===== src/rtl/mips16_pkg.sv =====
// mips16_pkg: instruction-memory geometry and loader state encoding shared by the boot loader.
package mips16_pkg;
  localparam int IMEM_DEPTH = 1024;
  localparam int IMEM_AW = 10;
  localparam int WORD_W = 16;
  typedef enum logic [2:0] {
    LD_IDLE  = 3'd0,
    LD_LEN   = 3'd1,
    LD_DATA  = 3'd2,
    LD_CSUM  = 3'd3,
    LD_RUN   = 3'd4,
    LD_ERROR = 3'd5
  } ld_state_e;
endpackage


===== src/rtl/word_assembler.sv =====
// word_assembler: pairs stream bytes (high byte first) into 16-bit words.
module word_assembler
  import mips16_pkg::*;
(
  input  logic              clk_i,
  input  logic              rst_ni,
  input  logic              clear_i,
  input  logic              byte_valid_i,
  input  logic [7:0]        byte_i,
  output logic              word_valid_o,
  output logic [WORD_W-1:0] word_o
);
  logic       phase_q;
  logic [7:0] hi_q;
  always_ff @(posedge clk_i or negedge rst_ni) begin
    if (!rst_ni) begin
      phase_q <= 1'b0;
      hi_q    <= '0;
    end else if (clear_i) begin
      phase_q <= 1'b0;
    end else if (byte_valid_i) begin
      phase_q <= ~phase_q;
      if (!phase_q) hi_q <= byte_i;
    end
  end
  assign word_valid_o = byte_valid_i & phase_q;
  assign word_o       = {hi_q, byte_i};
endmodule


===== src/rtl/imem_loader.sv =====
// imem_loader: receives a length-prefixed, checksummed byte stream and writes it into
// instruction memory, holding the CPU stalled until the image is verified.
module imem_loader
  import mips16_pkg::*;
(
  input  logic               clk_i,
  input  logic               rst_ni,
  input  logic               start_i,
  input  logic               in_valid_i,
  input  logic [7:0]         in_data_i,
  output logic               in_ready_o,
  output logic               imem_we_o,
  output logic [IMEM_AW-1:0] imem_addr_o,
  output logic [WORD_W-1:0]  imem_wdata_o,
  output logic               cpu_run_o,
  output logic               busy_o,
  output logic               error_o
);
  localparam logic [IMEM_AW:0]  CNT_ONE = 1;
  localparam logic [WORD_W-1:0] MAX_LEN = WORD_W'(IMEM_DEPTH);
  ld_state_e          state_q;
  logic [IMEM_AW:0]   count_q, len_q, count_d;
  logic [WORD_W-1:0]  sum_q, wdata_q, word;
  logic [IMEM_AW-1:0] addr_q;
  logic               ready_q, we_q, run_q, busy_q, err_q;
  logic               fire, clear, word_valid;
  assign fire    = in_valid_i & ready_q;
  assign clear   = start_i & ~busy_q;
  assign count_d = count_q + CNT_ONE;
  word_assembler u_asm (
    .clk_i       (clk_i),
    .rst_ni      (rst_ni),
    .clear_i     (clear),
    .byte_valid_i(fire),
    .byte_i      (in_data_i),
    .word_valid_o(word_valid),
    .word_o      (word)
  );
  always_ff @(posedge clk_i or negedge rst_ni) begin
    if (!rst_ni) begin
      state_q <= LD_IDLE;
      count_q <= '0;
      len_q   <= '0;
      sum_q   <= '0;
      addr_q  <= '0;
      wdata_q <= '0;
      ready_q <= 1'b0;
      we_q    <= 1'b0;
      run_q   <= 1'b0;
      busy_q  <= 1'b0;
      err_q   <= 1'b0;
    end else begin
      we_q <= 1'b0;
      case (state_q)
        LD_IDLE, LD_RUN, LD_ERROR: if (start_i) begin
          state_q <= LD_LEN;
          count_q <= '0;
          sum_q   <= '0;
          ready_q <= 1'b1;
          busy_q  <= 1'b1;
          run_q   <= 1'b0;
          err_q   <= 1'b0;
        end
        LD_LEN: if (word_valid) begin
          len_q <= word[IMEM_AW:0];
          if (word == '0) begin
            state_q <= LD_CSUM;
          end else if (word > MAX_LEN) begin
            state_q <= LD_ERROR;
            ready_q <= 1'b0;
            busy_q  <= 1'b0;
            err_q   <= 1'b1;
          end else begin
            state_q <= LD_DATA;
          end
        end
        LD_DATA: if (word_valid) begin
          we_q    <= 1'b1;
          addr_q  <= count_q[IMEM_AW-1:0];
          wdata_q <= word;
          sum_q   <= sum_q + word;
          count_q <= count_d;
          if (count_d == len_q) state_q <= LD_CSUM;
        end
        LD_CSUM: if (word_valid) begin
          state_q <= (word == sum_q) ? LD_RUN : LD_ERROR;
          run_q   <= (word == sum_q);
          err_q   <= (word != sum_q);
          ready_q <= 1'b0;
          busy_q  <= 1'b0;
        end
        default: state_q <= LD_IDLE;
      endcase
    end
  end
  assign in_ready_o   = ready_q;
  assign imem_we_o    = we_q;
  assign imem_addr_o  = addr_q;
  assign imem_wdata_o = wdata_q;
  assign cpu_run_o    = run_q;
  assign busy_o       = busy_q;
  assign error_o      = err_q;
endmodule


===== config.mk =====
export PLATFORM = ihp-sg13g2
export DESIGN_NAME = imem_loader
export DESIGN_NICKNAME = d
export VERILOG_FILES = /design/src/rtl/mips16_pkg.sv /design/src/rtl/word_assembler.sv /design/src/rtl/imem_loader.sv
export SDC_FILE = /design/constraint.sdc
export NUM_CORES = 1
export LEC_CHECK = 0
export BUFFER_PORTS_ARGS = -buffer_cell sg13g2_buf_2
export CORE_MARGIN = 20
export CORE_UTILIZATION = 50
export DETAILED_ROUTE_END_ITERATION = 16
export PLACE_DENSITY_LB_ADDON = 0.1
export SKIP_CTS_REPAIR_TIMING = 1
export SLEW_MARGIN = 20
export SYNTH_ARGS = -nofsm -noshare
export SYNTH_HDL_FRONTEND = slang
export SYNTH_SLANG_ARGS = --single-unit

===== constraint.sdc =====
create_clock -name clk_i -period 2.9 [get_ports clk_i]
set_input_delay 0.58 -clock clk_i [delete_from_list [all_inputs] [get_ports clk_i]]
set_output_delay 0.58 -clock clk_i [all_outputs]
set_load 0.02 [all_outputs]

==> impl_results.md, run 1 <==
- Pins Over Slew Limit: 0
- Seq/Total Area, Yosys: 44.9%
- Row cnt: 34
- Slew headroom: 81.9%
- Max clock buf depth: 2
- Cell count after synthesis: 533
- IO Port Bufs: 42
- Syn. warnings: 1
- Skew-Pair Late Insertion Delay: 0.33 ns
- Routed WL: 15,800 µm
- Hold crit path type: reg -> reg
- Share of cells above drive strength 1: 11.8%
- CP Data Arrival Time: 2.30 ns
- Die height: 172 µm
- Top cell type's share of synthesized area: 44.9%
- CP Launch Type: primary input
- Mux contribution to synthesized area: 7.52%
- Xor/xnor share of the synthesized area: 5.65%
- Fmax: 0.481 GHz
- Final setup viols: 0
- Routed Antenna Nets: 0
- Core area: 17,000 µm²
- Worst slew pin tran: 0.455 ns
- Via density: 6.57
- Peak supply drop: 0.00464 V
- Ys flop type: dfrbpq_1
- CTS Buf Count: 17
- H-tree depth: 4
- Syn avg cell area: 16.4 µm²
- Layout area overhead: 5.46%
- Compound-Gate Fraction of Synth Area: 15.2%
- Vias in the first global route: 3,802
- #FFs+latches synth: 80
- FF-to-FF path depth: 10
- Worst-path clk slew: 0.04 ns
- Total grt overflow: 0
- RSZ-0062 raised after global routing: no
- Most common cell in the netlist: dfrbpq_1
- Post-synthesis simple-gate area fraction: 18.1%
- Library cells used by synthesis: 33
- First-pass GRT wire length: 25,200 µm
- Vias: 3,844
- Metal4 WL post-DR: 729 µm
- Metal2 WL: 8220 µm
- Final period utilization: 71.7%
- Commonest cells in the netlist: 80 x dfrbpq_1, 70 x o21ai_1, 49 x nand2_1, 34 x mux2_1, 30 x a21oi_1
- Leak: 0.531 µW
- Placed inst area: 8820 µm²
- Largest family of logic cells by synthesized area: simple AND/OR/NAND/NOR gates
- Fill cells: 945
- # IOs: 43
- Critical Path RT: 3.12 ns
- Clk sinks: 80
- Setup Total Neg Slack: 0 ns
- R2r endpoint: sum_q[13]
- Design Area, Final: 9210 µm²
- Root Buffer: buf_4
- Total GRT Usage: 7.44%
- Detailed Place HPWL: 12,000 µm
- First-pass DRT Iterations: 4
- Failing checks: fanout limit
- Reg2reg setup slack: 1.03 ns
- Initial antenna violation count: 0
- CTS tree: done
- Final net count: 599
- Worst hold path depth: 2
- Critical Path Sink Type: register
- Die width: 172 µm
- ANT cells: 0
- HP Start: imem_wdata_o[5]
- Pwr per Cell Area: 242 nW/µm²
- Mapped Area: 8740 µm²
- Initial core utilization: 51.5%
- Max-fanout violation count: 1
- Setup Crit Path Kind: in -> reg
- Largest net degree at the start of global routing: 17
- Highest routed layer: Metal4
- Metal3 wire length: 6890 µm
- Peak fanout along the critical path: 7
- 1st-iter DRT viols: 246
- Top post-synthesis cells by area: dfrbpq_1 45%, o21ai_1 7.3%, mux2_1 7.1%, nand2_1 4.1%, xnor2_1 3.8%
- Die area: 29,600 µm²
- RR Startpoint: sum_q[4]
- Final min period: 2.08 ns
- Final Hold Vio Count: 0
- Synth area leader: dfrbpq_1
- DR DRC count: 0
- Final worst clock skew: 0.00569 ns
- Mapped Nets: 545
- Worst hold path endpoint: imem_wdata_o[5]
- Num tapcells: 0
- Max_cap viols: 0
- Gpl congestion: 0.473
- Status: finished with violations
- Routed WL per cell: 27.1 µm
==> area by class of cell <==
class | instances | area (µm²) | share of cell area, %
Sequential cell | 80 | 3920 | 42.5
Timing Repair Buffer | 91 | 738 | 8.01
Inverter | 19 | 105 | 1.14
Clock buffer | 17 | 392 | 4.25
Multi-Input combinational cell | 378 | 4060 | 44.1
==> kinds of logic after synthesis <==
logic type | after synthesis
simple gates | 174
compound gates | 134
flops | 80
buf+inv | 75
mux | 36
xor+xnor | 34
==> state kept, by name (all words and copies together) (netlist names) <==
name           count
imem_wdata_o      16
sum_q             16
count_q           11
len_q             11
imem_addr_o       10
u_asm.hi_q         8
state_q            3
busy_o             1
cpu_run_o          1
error_o            1
imem_we_o          1
u_asm.phase_q      1
==> critical path, cell delays in order <==
cell and delay (ns):
buf_2 0.08, buf_1 0.13, a21o_1 0.14, a221oi_1 0.20, or2_1 0.14, a221oi_1 0.19
o21ai_1 0.20, nand3_1 0.26, xnor2_1 0.16, o21ai_1 0.10, a21o_1 0.12
==> layer usage <==
layer   vias up  global-route usage (%)
Metal1     2008                       -
Metal2     1744                    19.2
Metal3       92                    11.4
Metal4        0                  0.0466
Metal5        -                       0
==> worst max-delay path by stage <==
| stage | from | end | slack (ns) | cells after the start |
|---|---|---|---|---|
| floorplan | in_data_i[6] | sum_q[13] | 0.93 | 12 |
| global placement | in_data_i[3] | sum_q[14] | 0.55 | 11 |
| detailed placement | in_data_i[3] | sum_q[14] | 0.47 | 11 |
| CTS | in_data_i[3] | sum_q[14] | 0.82 | 11 |
| global route | in_data_i[3] | sum_q[14] | 0.67 | 11 |
| finish | in_data_i[3] | sum_q[13] | 0.82 | 11 |
==> power by group <==
part           internal, µW  switching (µW)  total [µW]
combinational          16.8            35.3        52.2
sequential             1470               0        1470
clock                   415             286         702
total                  1900             321        2230
==> stage by stage <==
step / util (%) / instances / setup slack [ns] / power (µW) / hold slack [ns]
after detailed placement: 52.0 / 568 / 0.474 / 1540 / 0.277
after global placement: 52.0 / 568 / 0.548 / 1540 / 0.273
after floorplan: - / 533 / 0.934 / 1520 / 0.274
final: 54.3 / 585 / 0.820 / 2230 / 0.285
after global routing: 54.3 / 585 / 0.671 / 2290 / 0.298
after CTS: 54.3 / 585 / 0.821 / 2250 / 0.286
==> cell usage in the layout, fill, tap and decap left out, types with 3 or more instances in the layout <==
| cell | Yosys | layout |
|---|---|---|
| o21ai_1 | 70 | 70 |
| inv_1 | 18 | 18 |
| a21oi_1 | 30 | 30 |
| or2_2 | 5 | 5 |
| nand2_1 | 49 | 49 |
| nor2_1 | 22 | 22 |
| nand3_1 | 18 | 18 |
| xor2_1 | 11 | 11 |
| mux2_1 | 34 | 34 |
| nor4_1 | 6 | 6 |
| or2_1 | 6 | 6 |
| a221oi_1 | 5 | 5 |
| nand3b_1 | 5 | 5 |
| dfrbpq_1 | 80 | 80 |
| nor2b_1 | 7 | 7 |
| and2_1 | 6 | 6 |
| nand4_1 | 10 | 10 |
| nor3_1 | 18 | 18 |
| buf_8 | 11 | 16 |
| buf_2 | 9 | 43 |
| a22oi_1 | 10 | 10 |
| or4_1 | 3 | 3 |
| and3_1 | 9 | 9 |
| nand2b_1 | 5 | 5 |
| a21o_1 | 19 | 19 |
| buf_1 | 29 | 48 |
| xnor2_1 | 23 | 23 |
| or3_1 | 3 | 3 |
Power figures use the tool's default switching activity.
==> inputs of run 2 (changes only) <==
Clock period 2.9 ns to 2 ns, I/O delays scaled along.
==> impl_results.md, run 2 (synthesized netlist as in run 1, its figures left out) <==
- Status: finished with violations (unchanged)
- Failing checks: fanout limit (unchanged)
- Placed inst area: 8930 µm² (was 8820 µm²)
- Num tapcells: 0 (unchanged)
- Post-route non-filler standard cell count: 598 (was 585)
- # IOs: 43 (unchanged)
- Final setup viols: 0 (unchanged)
- Final period utilization: 87.8%
- Root Buffer: buf_4 (unchanged)
- Reg2reg setup slack: 0.24 ns (was 1.03 ns)
- DR DRC count: 0 (unchanged)
- Leak: 0.521 µW (was 0.531 µW)
- Die height: 172 µm (unchanged)
- Clk sinks: 80 (unchanged)
- First-pass DRT Iterations: 4 (unchanged)
- First-pass GRT wire length: 25,200 µm (about the same)
- Share of cells above drive strength 1: 12.5% (was 11.8%)
- Final Util: 54.9% (was 54.3%)
- Setup Crit Path Kind: reg -> reg (was in -> reg)
- Detailed Place HPWL: 12,100 µm (was 12,000 µm)
- Peak supply drop: 0.00515 V (was 0.00464 V)
- Peak fanout along the critical path: 6 (was 7)
- Fill cells: 964 (was 945)
- CP Launch Type: register (was primary input)
- IO Port Bufs: 42 (unchanged)
- CP Data Arrival Time: 1.98 ns (was 2.30 ns)
- RSZ-0062 raised after global routing: no (unchanged)
- Via density: 6.65 (was 6.57)
- Leading cell types in the layout, fill and taps excluded: 80 x dfrbpq_1, 70 x o21ai_1, 55 x buf_1 (was 80 x dfrbpq_1, 70 x o21ai_1, 49 x nand2_1)
- H-tree depth: 4 (unchanged)
- Slew headroom: 82.4% (was 81.9%)
- Routed WL: 15,600 µm (was 15,800 µm)
- Vias: 3,976 (was 3,844)
- Initial antenna violation count: 0 (unchanged)
- Largest net degree at the start of global routing: 17 (unchanged)
- Critical Path RT: 2.22 ns (was 3.12 ns)
- Layout area overhead: 6.67% (was 5.46%)
- Final worst clock skew: 0.00468 ns (was 0.00569 ns)
- Routed Antenna Nets: 0 (unchanged)
- FF-to-FF path depth: 11 (was 10)
- Final min period: 1.76 ns
- Initial core utilization: 51.5% (unchanged)
- Setup Total Neg Slack: 0 ns (unchanged)
- CP Launch Point: sum_q[0] (was in_data_i[3])
- 1st-iter DRT viols: 239 (was 246)
- Worst slew pin tran: 0.440 ns (was 0.455 ns)
- R2r endpoint: sum_q[13] (unchanged)
- ANT cells: 0 (unchanged)
- RR Startpoint: sum_q[0] (was sum_q[4])
- Max_cap viols: 0 (unchanged)
- Pwr per Cell Area: 346 nW/µm² (was 242 nW/µm²)
- Hold crit path type: in -> reg (was reg -> reg)
- Total GRT Usage: 7.50% (was 7.44%)
- Row cnt: 34 (unchanged)
- Vias in the first global route: 4,017 (was 3,802)
- Pins Over Slew Limit: 0 (unchanged)
- Max clock buf depth: 2 (unchanged)
- Placed cell count: 581 (was 568)
- Worst hold margin: 0.282 ns (was 0.285 ns)
- Routed WL per cell: 26.1 µm (was 27.1 µm)
- Leading cell type in the layout, fill and taps excluded: dfrbpq_1 (unchanged)
- Design Area, Final: 9320 µm² (was 9210 µm²)
- Crit path to: sum_q[13] (unchanged)
- Core area: 17,000 µm² (unchanged)
- Fmax: 0.570 GHz
- Total grt overflow: 0 (unchanged)
- Gpl congestion: 0.475 (was 0.473)
- Worst-path clk slew: 0.03 ns (was 0.04 ns)
- CTS Buf Count: 17 (unchanged)
- Die area: 29,600 µm² (unchanged)
- Final net count: 612 (was 599)
- Final Hold Vio Count: 0 (unchanged)
- Max-fanout violation count: 1 (unchanged)
- CTS tree: done (unchanged)
- Die width: 172 µm (unchanged)
- Skew-Pair Late Insertion Delay: 0.33 ns (about the same)
- Critical Path Sink Type: register (unchanged)
==> run 2: cell types whose count changed in the layout (fill, tap and decap cells not counted) <==
cell   previous run  this run
buf_1            48        55
buf_2            43        49
==> run 2: metrics by stage <==
stage	total power, µW	setup slack, ns
after global placement	2230	0.0600
after floorplan	2200	0.214
after CTS	3260	0.245
after global routing	3330	0.0625
final	3230	0.245
after detailed placement	2230	0.0177
==> run 2: final cells by class <==
class,count,area [µm²],area share [%]
multi-input cells,378,4060,43.6
clock buffers,17,392,4.21
repair buffers,104,844,9.05
inverters,19,105,1.13
flip-flops and latches,80,3920,42.1
==> run 2: how the worst min path moves through the flow <==
stage               depth (start not counted)               to             from
CTS                                         3  imem_wdata_o[0]     in_data_i[0]
global placement                            2  imem_wdata_o[7]  imem_wdata_o[7]
floorplan                                   1       state_q[1]       state_q[2]
detailed placement                          2  imem_wdata_o[7]  imem_wdata_o[7]
finish                                      3  imem_wdata_o[0]     in_data_i[0]
global route                                3  imem_wdata_o[0]     in_data_i[0]
==> run 2: worst max-delay path: stages (launching register included) <==
cell      delay, ns
dfrbpq_1       0.22
a21o_1         0.15
a221oi_1       0.17
or2_1          0.14
a221oi_1       0.08
buf_2          0.13
o21ai_1        0.17
nand3_1        0.11
buf_1          0.14
xnor2_1        0.12
o21ai_1        0.10
a21o_1         0.12
==> run 2: report_power, final <==
part	switching (µW)	internal [µW]
clock	414	603
sequential	0	2130
combinational	51.2	26.1
==> run 2: layer usage <==
metal   track usage [%]  vias to the layer above  wire length [µm]
Metal1                -                     2039                 -
Metal5                0                        -                 3
Metal4            0.140                        2               577
Metal3             11.7                      108              6750
Metal2             19.0                     1827              8280
==> inputs of run 3 (changes only) <==
Settings changed: SYNTH_HIERARCHICAL set to 1.
==> impl_results.md, run 3 <==
- HP Start: imem_addr_o[8] (was in_data_i[0])
- 1st-iter DRT viols: 169 (was 239)
- Detailed Place HPWL: 12,800 µm (was 12,100 µm)
- DR DRC count: 0 (unchanged)
- Pwr Total: 4710 µW (was 3230 µW)
- Mapped Nets: 540 (was 545)
- Total grt overflow: 0 (unchanged)
- Via density: 6.34 (was 6.65)
- Critical path cell sequence: xnor2_1 > or4_1 > nor3_2 > a221oi_1 > o21ai_1 > nand3_1 > a221oi_1 > buf_2 > mux2_2 > o21ai_1 > nand3b_1 (was a21o_1 > a221oi_1 > or2_1 > a221oi_1 > buf_2 > o21ai_1 > nand3_1 > buf_1 > xnor2_1 > o21ai_1 > a21o_1)
- Hold crit path type: reg -> reg (was in -> reg)
- Final setup viols: 0 (unchanged)
- Post-route non-filler standard cell count: 632 (was 598)
- First-pass GRT wire length: 26,200 µm (was 25,200 µm)
- Comb pwr share: 21.6% (was 2.4%)
- Internal: 3580 µW (was 2760 µW)
- Largest net degree at the start of global routing: 17 (unchanged)
- Pins Over Slew Limit: 0 (unchanged)
- Peak supply drop: 0.00618 V (was 0.00515 V)
- Library cells used by synthesis: 37 (was 33)
- Routed WL: 16,900 µm (was 15,600 µm)
- Setup Crit Path Kind: reg -> reg (unchanged)
- Cell count after synthesis: 528 (was 533)
- Total GRT Usage: 7.89% (was 7.50%)
- Fill cells: 958 (was 964)
- CP Data Arrival Time: 2.15 ns (was 1.98 ns)
- Max clock buf depth: 2 (unchanged)
- Leading cell types in the layout, fill and taps excluded: 93 x buf_1, 77 x dfrbpq_1, 68 x o21ai_1 (was 80 x dfrbpq_1, 70 x o21ai_1, 55 x buf_1)
- CTS tree: done (unchanged)
- Root Buffer: buf_4 (unchanged)
- Final Hold Vio Count: 0 (unchanged)
- Peak fanout along the critical path: 3 (was 6)
- Clk pwr share: 21.6% (was 31.5%)
- Row cnt: 34 (unchanged)
- Share of cells above drive strength 1: 13.6% (was 12.5%)
- Crit-path leading delay family: compound AO/OA/AOI/OAI gates (unchanged)
- Initial core utilization: 51.5% (about the same)
- Core area: 16,900 µm² (was 17,000 µm²)
- Commonest cells in the netlist: 80 x dfrbpq_1, 68 x o21ai_1, 40 x nand2_1, 39 x mux2_1, 35 x nor2_1 (was 80 x dfrbpq_1, 70 x o21ai_1, 49 x nand2_1, 34 x mux2_1, 30 x a21oi_1)
- Final period utilization: 97.4% (was 87.8%)
- # IOs: 43 (unchanged)
- FF-to-FF path depth: 11 (unchanged)
- Longest individual stage delay on the worst path: 0.23 ns (was 0.22 ns)
- Num tapcells: 0 (unchanged)
- Status: finished with violations (unchanged)
- Reg power frac: 56.8% (was 66.1%)
- Failing checks: fanout limit (unchanged)
- Pwr per Cell Area: 491 nW/µm² (was 346 nW/µm²)
- Seq/Total Area, Yosys: 45.0% (was 44.9%)
- Bufs and invs on worst path: 1 (was 2)
- Clk sinks: 80 (unchanged)
- Top cell type's share of synthesized area: 45.0% (was 44.9%)
- Ys flop type: dfrbpq_1 (unchanged)
- ANT cells: 0 (unchanged)
- CP Launch Type: register (unchanged)
- RR Startpoint: sum_q[7] (was sum_q[0])
- H-tree depth: 4 (unchanged)
- Design Area, Final: 9590 µm² (was 9320 µm²)
- Worst hold path depth: 2 (was 3)
- Routed WL per cell: 26.8 µm (was 26.1 µm)
- Final worst clock skew: 0.00806 ns (was 0.00468 ns)
- Die height: 172 µm (about the same)
- Placed inst area: 9110 µm² (was 8930 µm²)
- RSZ-0062 raised after global routing: yes (was no)
- Initial antenna violation count: 0 (unchanged)
- Vias in the first global route: 3,999 (was 4,017)
- Skew-Pair Late Insertion Delay: 0.33 ns (about the same)
- R2r endpoint: sum_q[14] (was sum_q[13])
- Final net count: 646 (was 612)
- Synth area leader: dfrbpq_1 (unchanged)
- Top post-synthesis cells by area: dfrbpq_1 45%, mux2_1 8.1%, o21ai_1 7.1%, nand2_1 3.3%, xnor2_1 3.3% (was dfrbpq_1 45%, o21ai_1 7.3%, mux2_1 7.1%, nand2_1 4.1%, xnor2_1 3.8%)
- Final Util: 56.7% (was 54.9%)
- Layout area overhead: 10.2% (was 6.67%)
- Worst-path clk slew: 0.04 ns (was 0.03 ns)
- Leak: 0.502 µW (was 0.521 µW)
- Leading cell type in the layout, fill and taps excluded: buf_1 (was dfrbpq_1)
- Critical Path RT: 2.21 ns (was 2.22 ns)
- Critical Path Sink Type: register (unchanged)
- Max_cap viols: 0 (unchanged)
- Routed Antenna Nets: 0 (unchanged)
- Worst slew pin tran: 0.471 ns (was 0.440 ns)
- Switching power: 1120 µW (was 465 µW)
- Vias: 4,006 (was 3,976)
- Placed cell count: 606 (was 581)
- Gpl congestion: 0.497 (was 0.475)
- #FFs+latches synth: 80 (unchanged)
- Syn avg cell area: 16.5 µm² (was 16.4 µm²)
- Max-fanout violation count: 1 (unchanged)
- Most common cell in the netlist: dfrbpq_1 (unchanged)
- Switching Fraction: 23.9% (was 14.4%)
- Slew headroom: 81.2% (was 82.4%)
- Mapped Area: 8700 µm² (was 8740 µm²)
- CTS Buf Count: 17 (unchanged)
- Reg2reg setup slack: 0.05 ns (was 0.24 ns)
- Worst hold margin: 0.280 ns (was 0.282 ns)
- Worst hold path endpoint: imem_addr_o[8] (was imem_wdata_o[0])
- Fmax: 0.513 GHz (was 0.570 GHz)
- Worst path slowest cell: or4_1 (was dfrbpq_1)
- IO Port Bufs: 42 (unchanged)
- Die width: 172 µm (about the same)
- First-pass DRT Iterations: 4 (unchanged)
- Die area: 29,600 µm² (about the same)
- Final min period: 1.95 ns (was 1.76 ns)
- Syn. warnings: 4 (was 1)
run 3: power by group through the flow:
stage          logic, µW  clock network [µW]  registers, µW
3_5_place_dp        1010                   0           2700
4_1_cts             1010                1050           2680
5_1_grt             1120                1110           2700
2_1_floorplan        813                   0           2640
6_report            1020                1020           2670
3_3_place_gp         979                   0           2700
run 3: layer usage:
layer / share of wire (%) / wire length [µm] / track usage [%]
Metal4: 3.5 / 584 / 0
Metal2: 54 / 9160 / 20.5
Metal3: 42 / 7170 / 12.1
Metal5: 0 / 0 / 0
run 3: how the worst max path moves through the flow:
stage                       startpoint        end  slack, ns  cells past startpoint
final                         sum_q[7]  sum_q[14]       0.05                     11
after CTS                     sum_q[7]  sum_q[14]        0.1                     11
after global placement    in_data_i[5]  sum_q[14]      -0.05                     12
after floorplan           in_data_i[5]  sum_q[14]      -0.10                     13
after detailed placement  in_data_i[5]  sum_q[14]      -0.11                     12
after global routing          sum_q[0]  sum_q[15]      -0.08                     12
run 3: cell type report:
class / count / area, µm² / area share (%)
Clock buffer: 17 / 392 / 4.09
Inverter: 26 / 147 / 1.53
Multi-Input combinational cell: 367 / 4000 / 41.8
Sequential cell: 80 / 3920 / 40.9
Timing Repair Buffer: 142 / 1120 / 11.7
run 3: worst register-to-register path, stage delays in order, from the launching register on:
cell      delay (ns)
dfrbpq_2        0.20
xnor2_1         0.12
or4_1           0.23
nor3_2          0.08
a221oi_1        0.14
o21ai_1         0.21
nand3_1         0.16
a221oi_1        0.16
buf_2           0.13
mux2_2          0.20
o21ai_1         0.10
nand3b_1        0.08
run 3: metrics by stage:
step	setup slack, ns	setup TNS [ns]
after detailed placement	-0.113	-0.316
final	0.0515	0
after global placement	-0.0497	-0.108
after floorplan	-0.105	-0.165
after global routing	-0.0758	-0.160
after CTS	0.0968	0
run 3: kinds of logic after synthesis:
family                 count (synthesis)  share of synthesized area [%]
buffers and inverters                 81                           9.19
multiplexers                          42                           8.82
XOR/XNOR                              32                           5.34
flip-flops                            80                           45.0
AND/OR/NAND/NOR                      172                           17.8
AO/OA/AOI/OAI                        121                           13.8
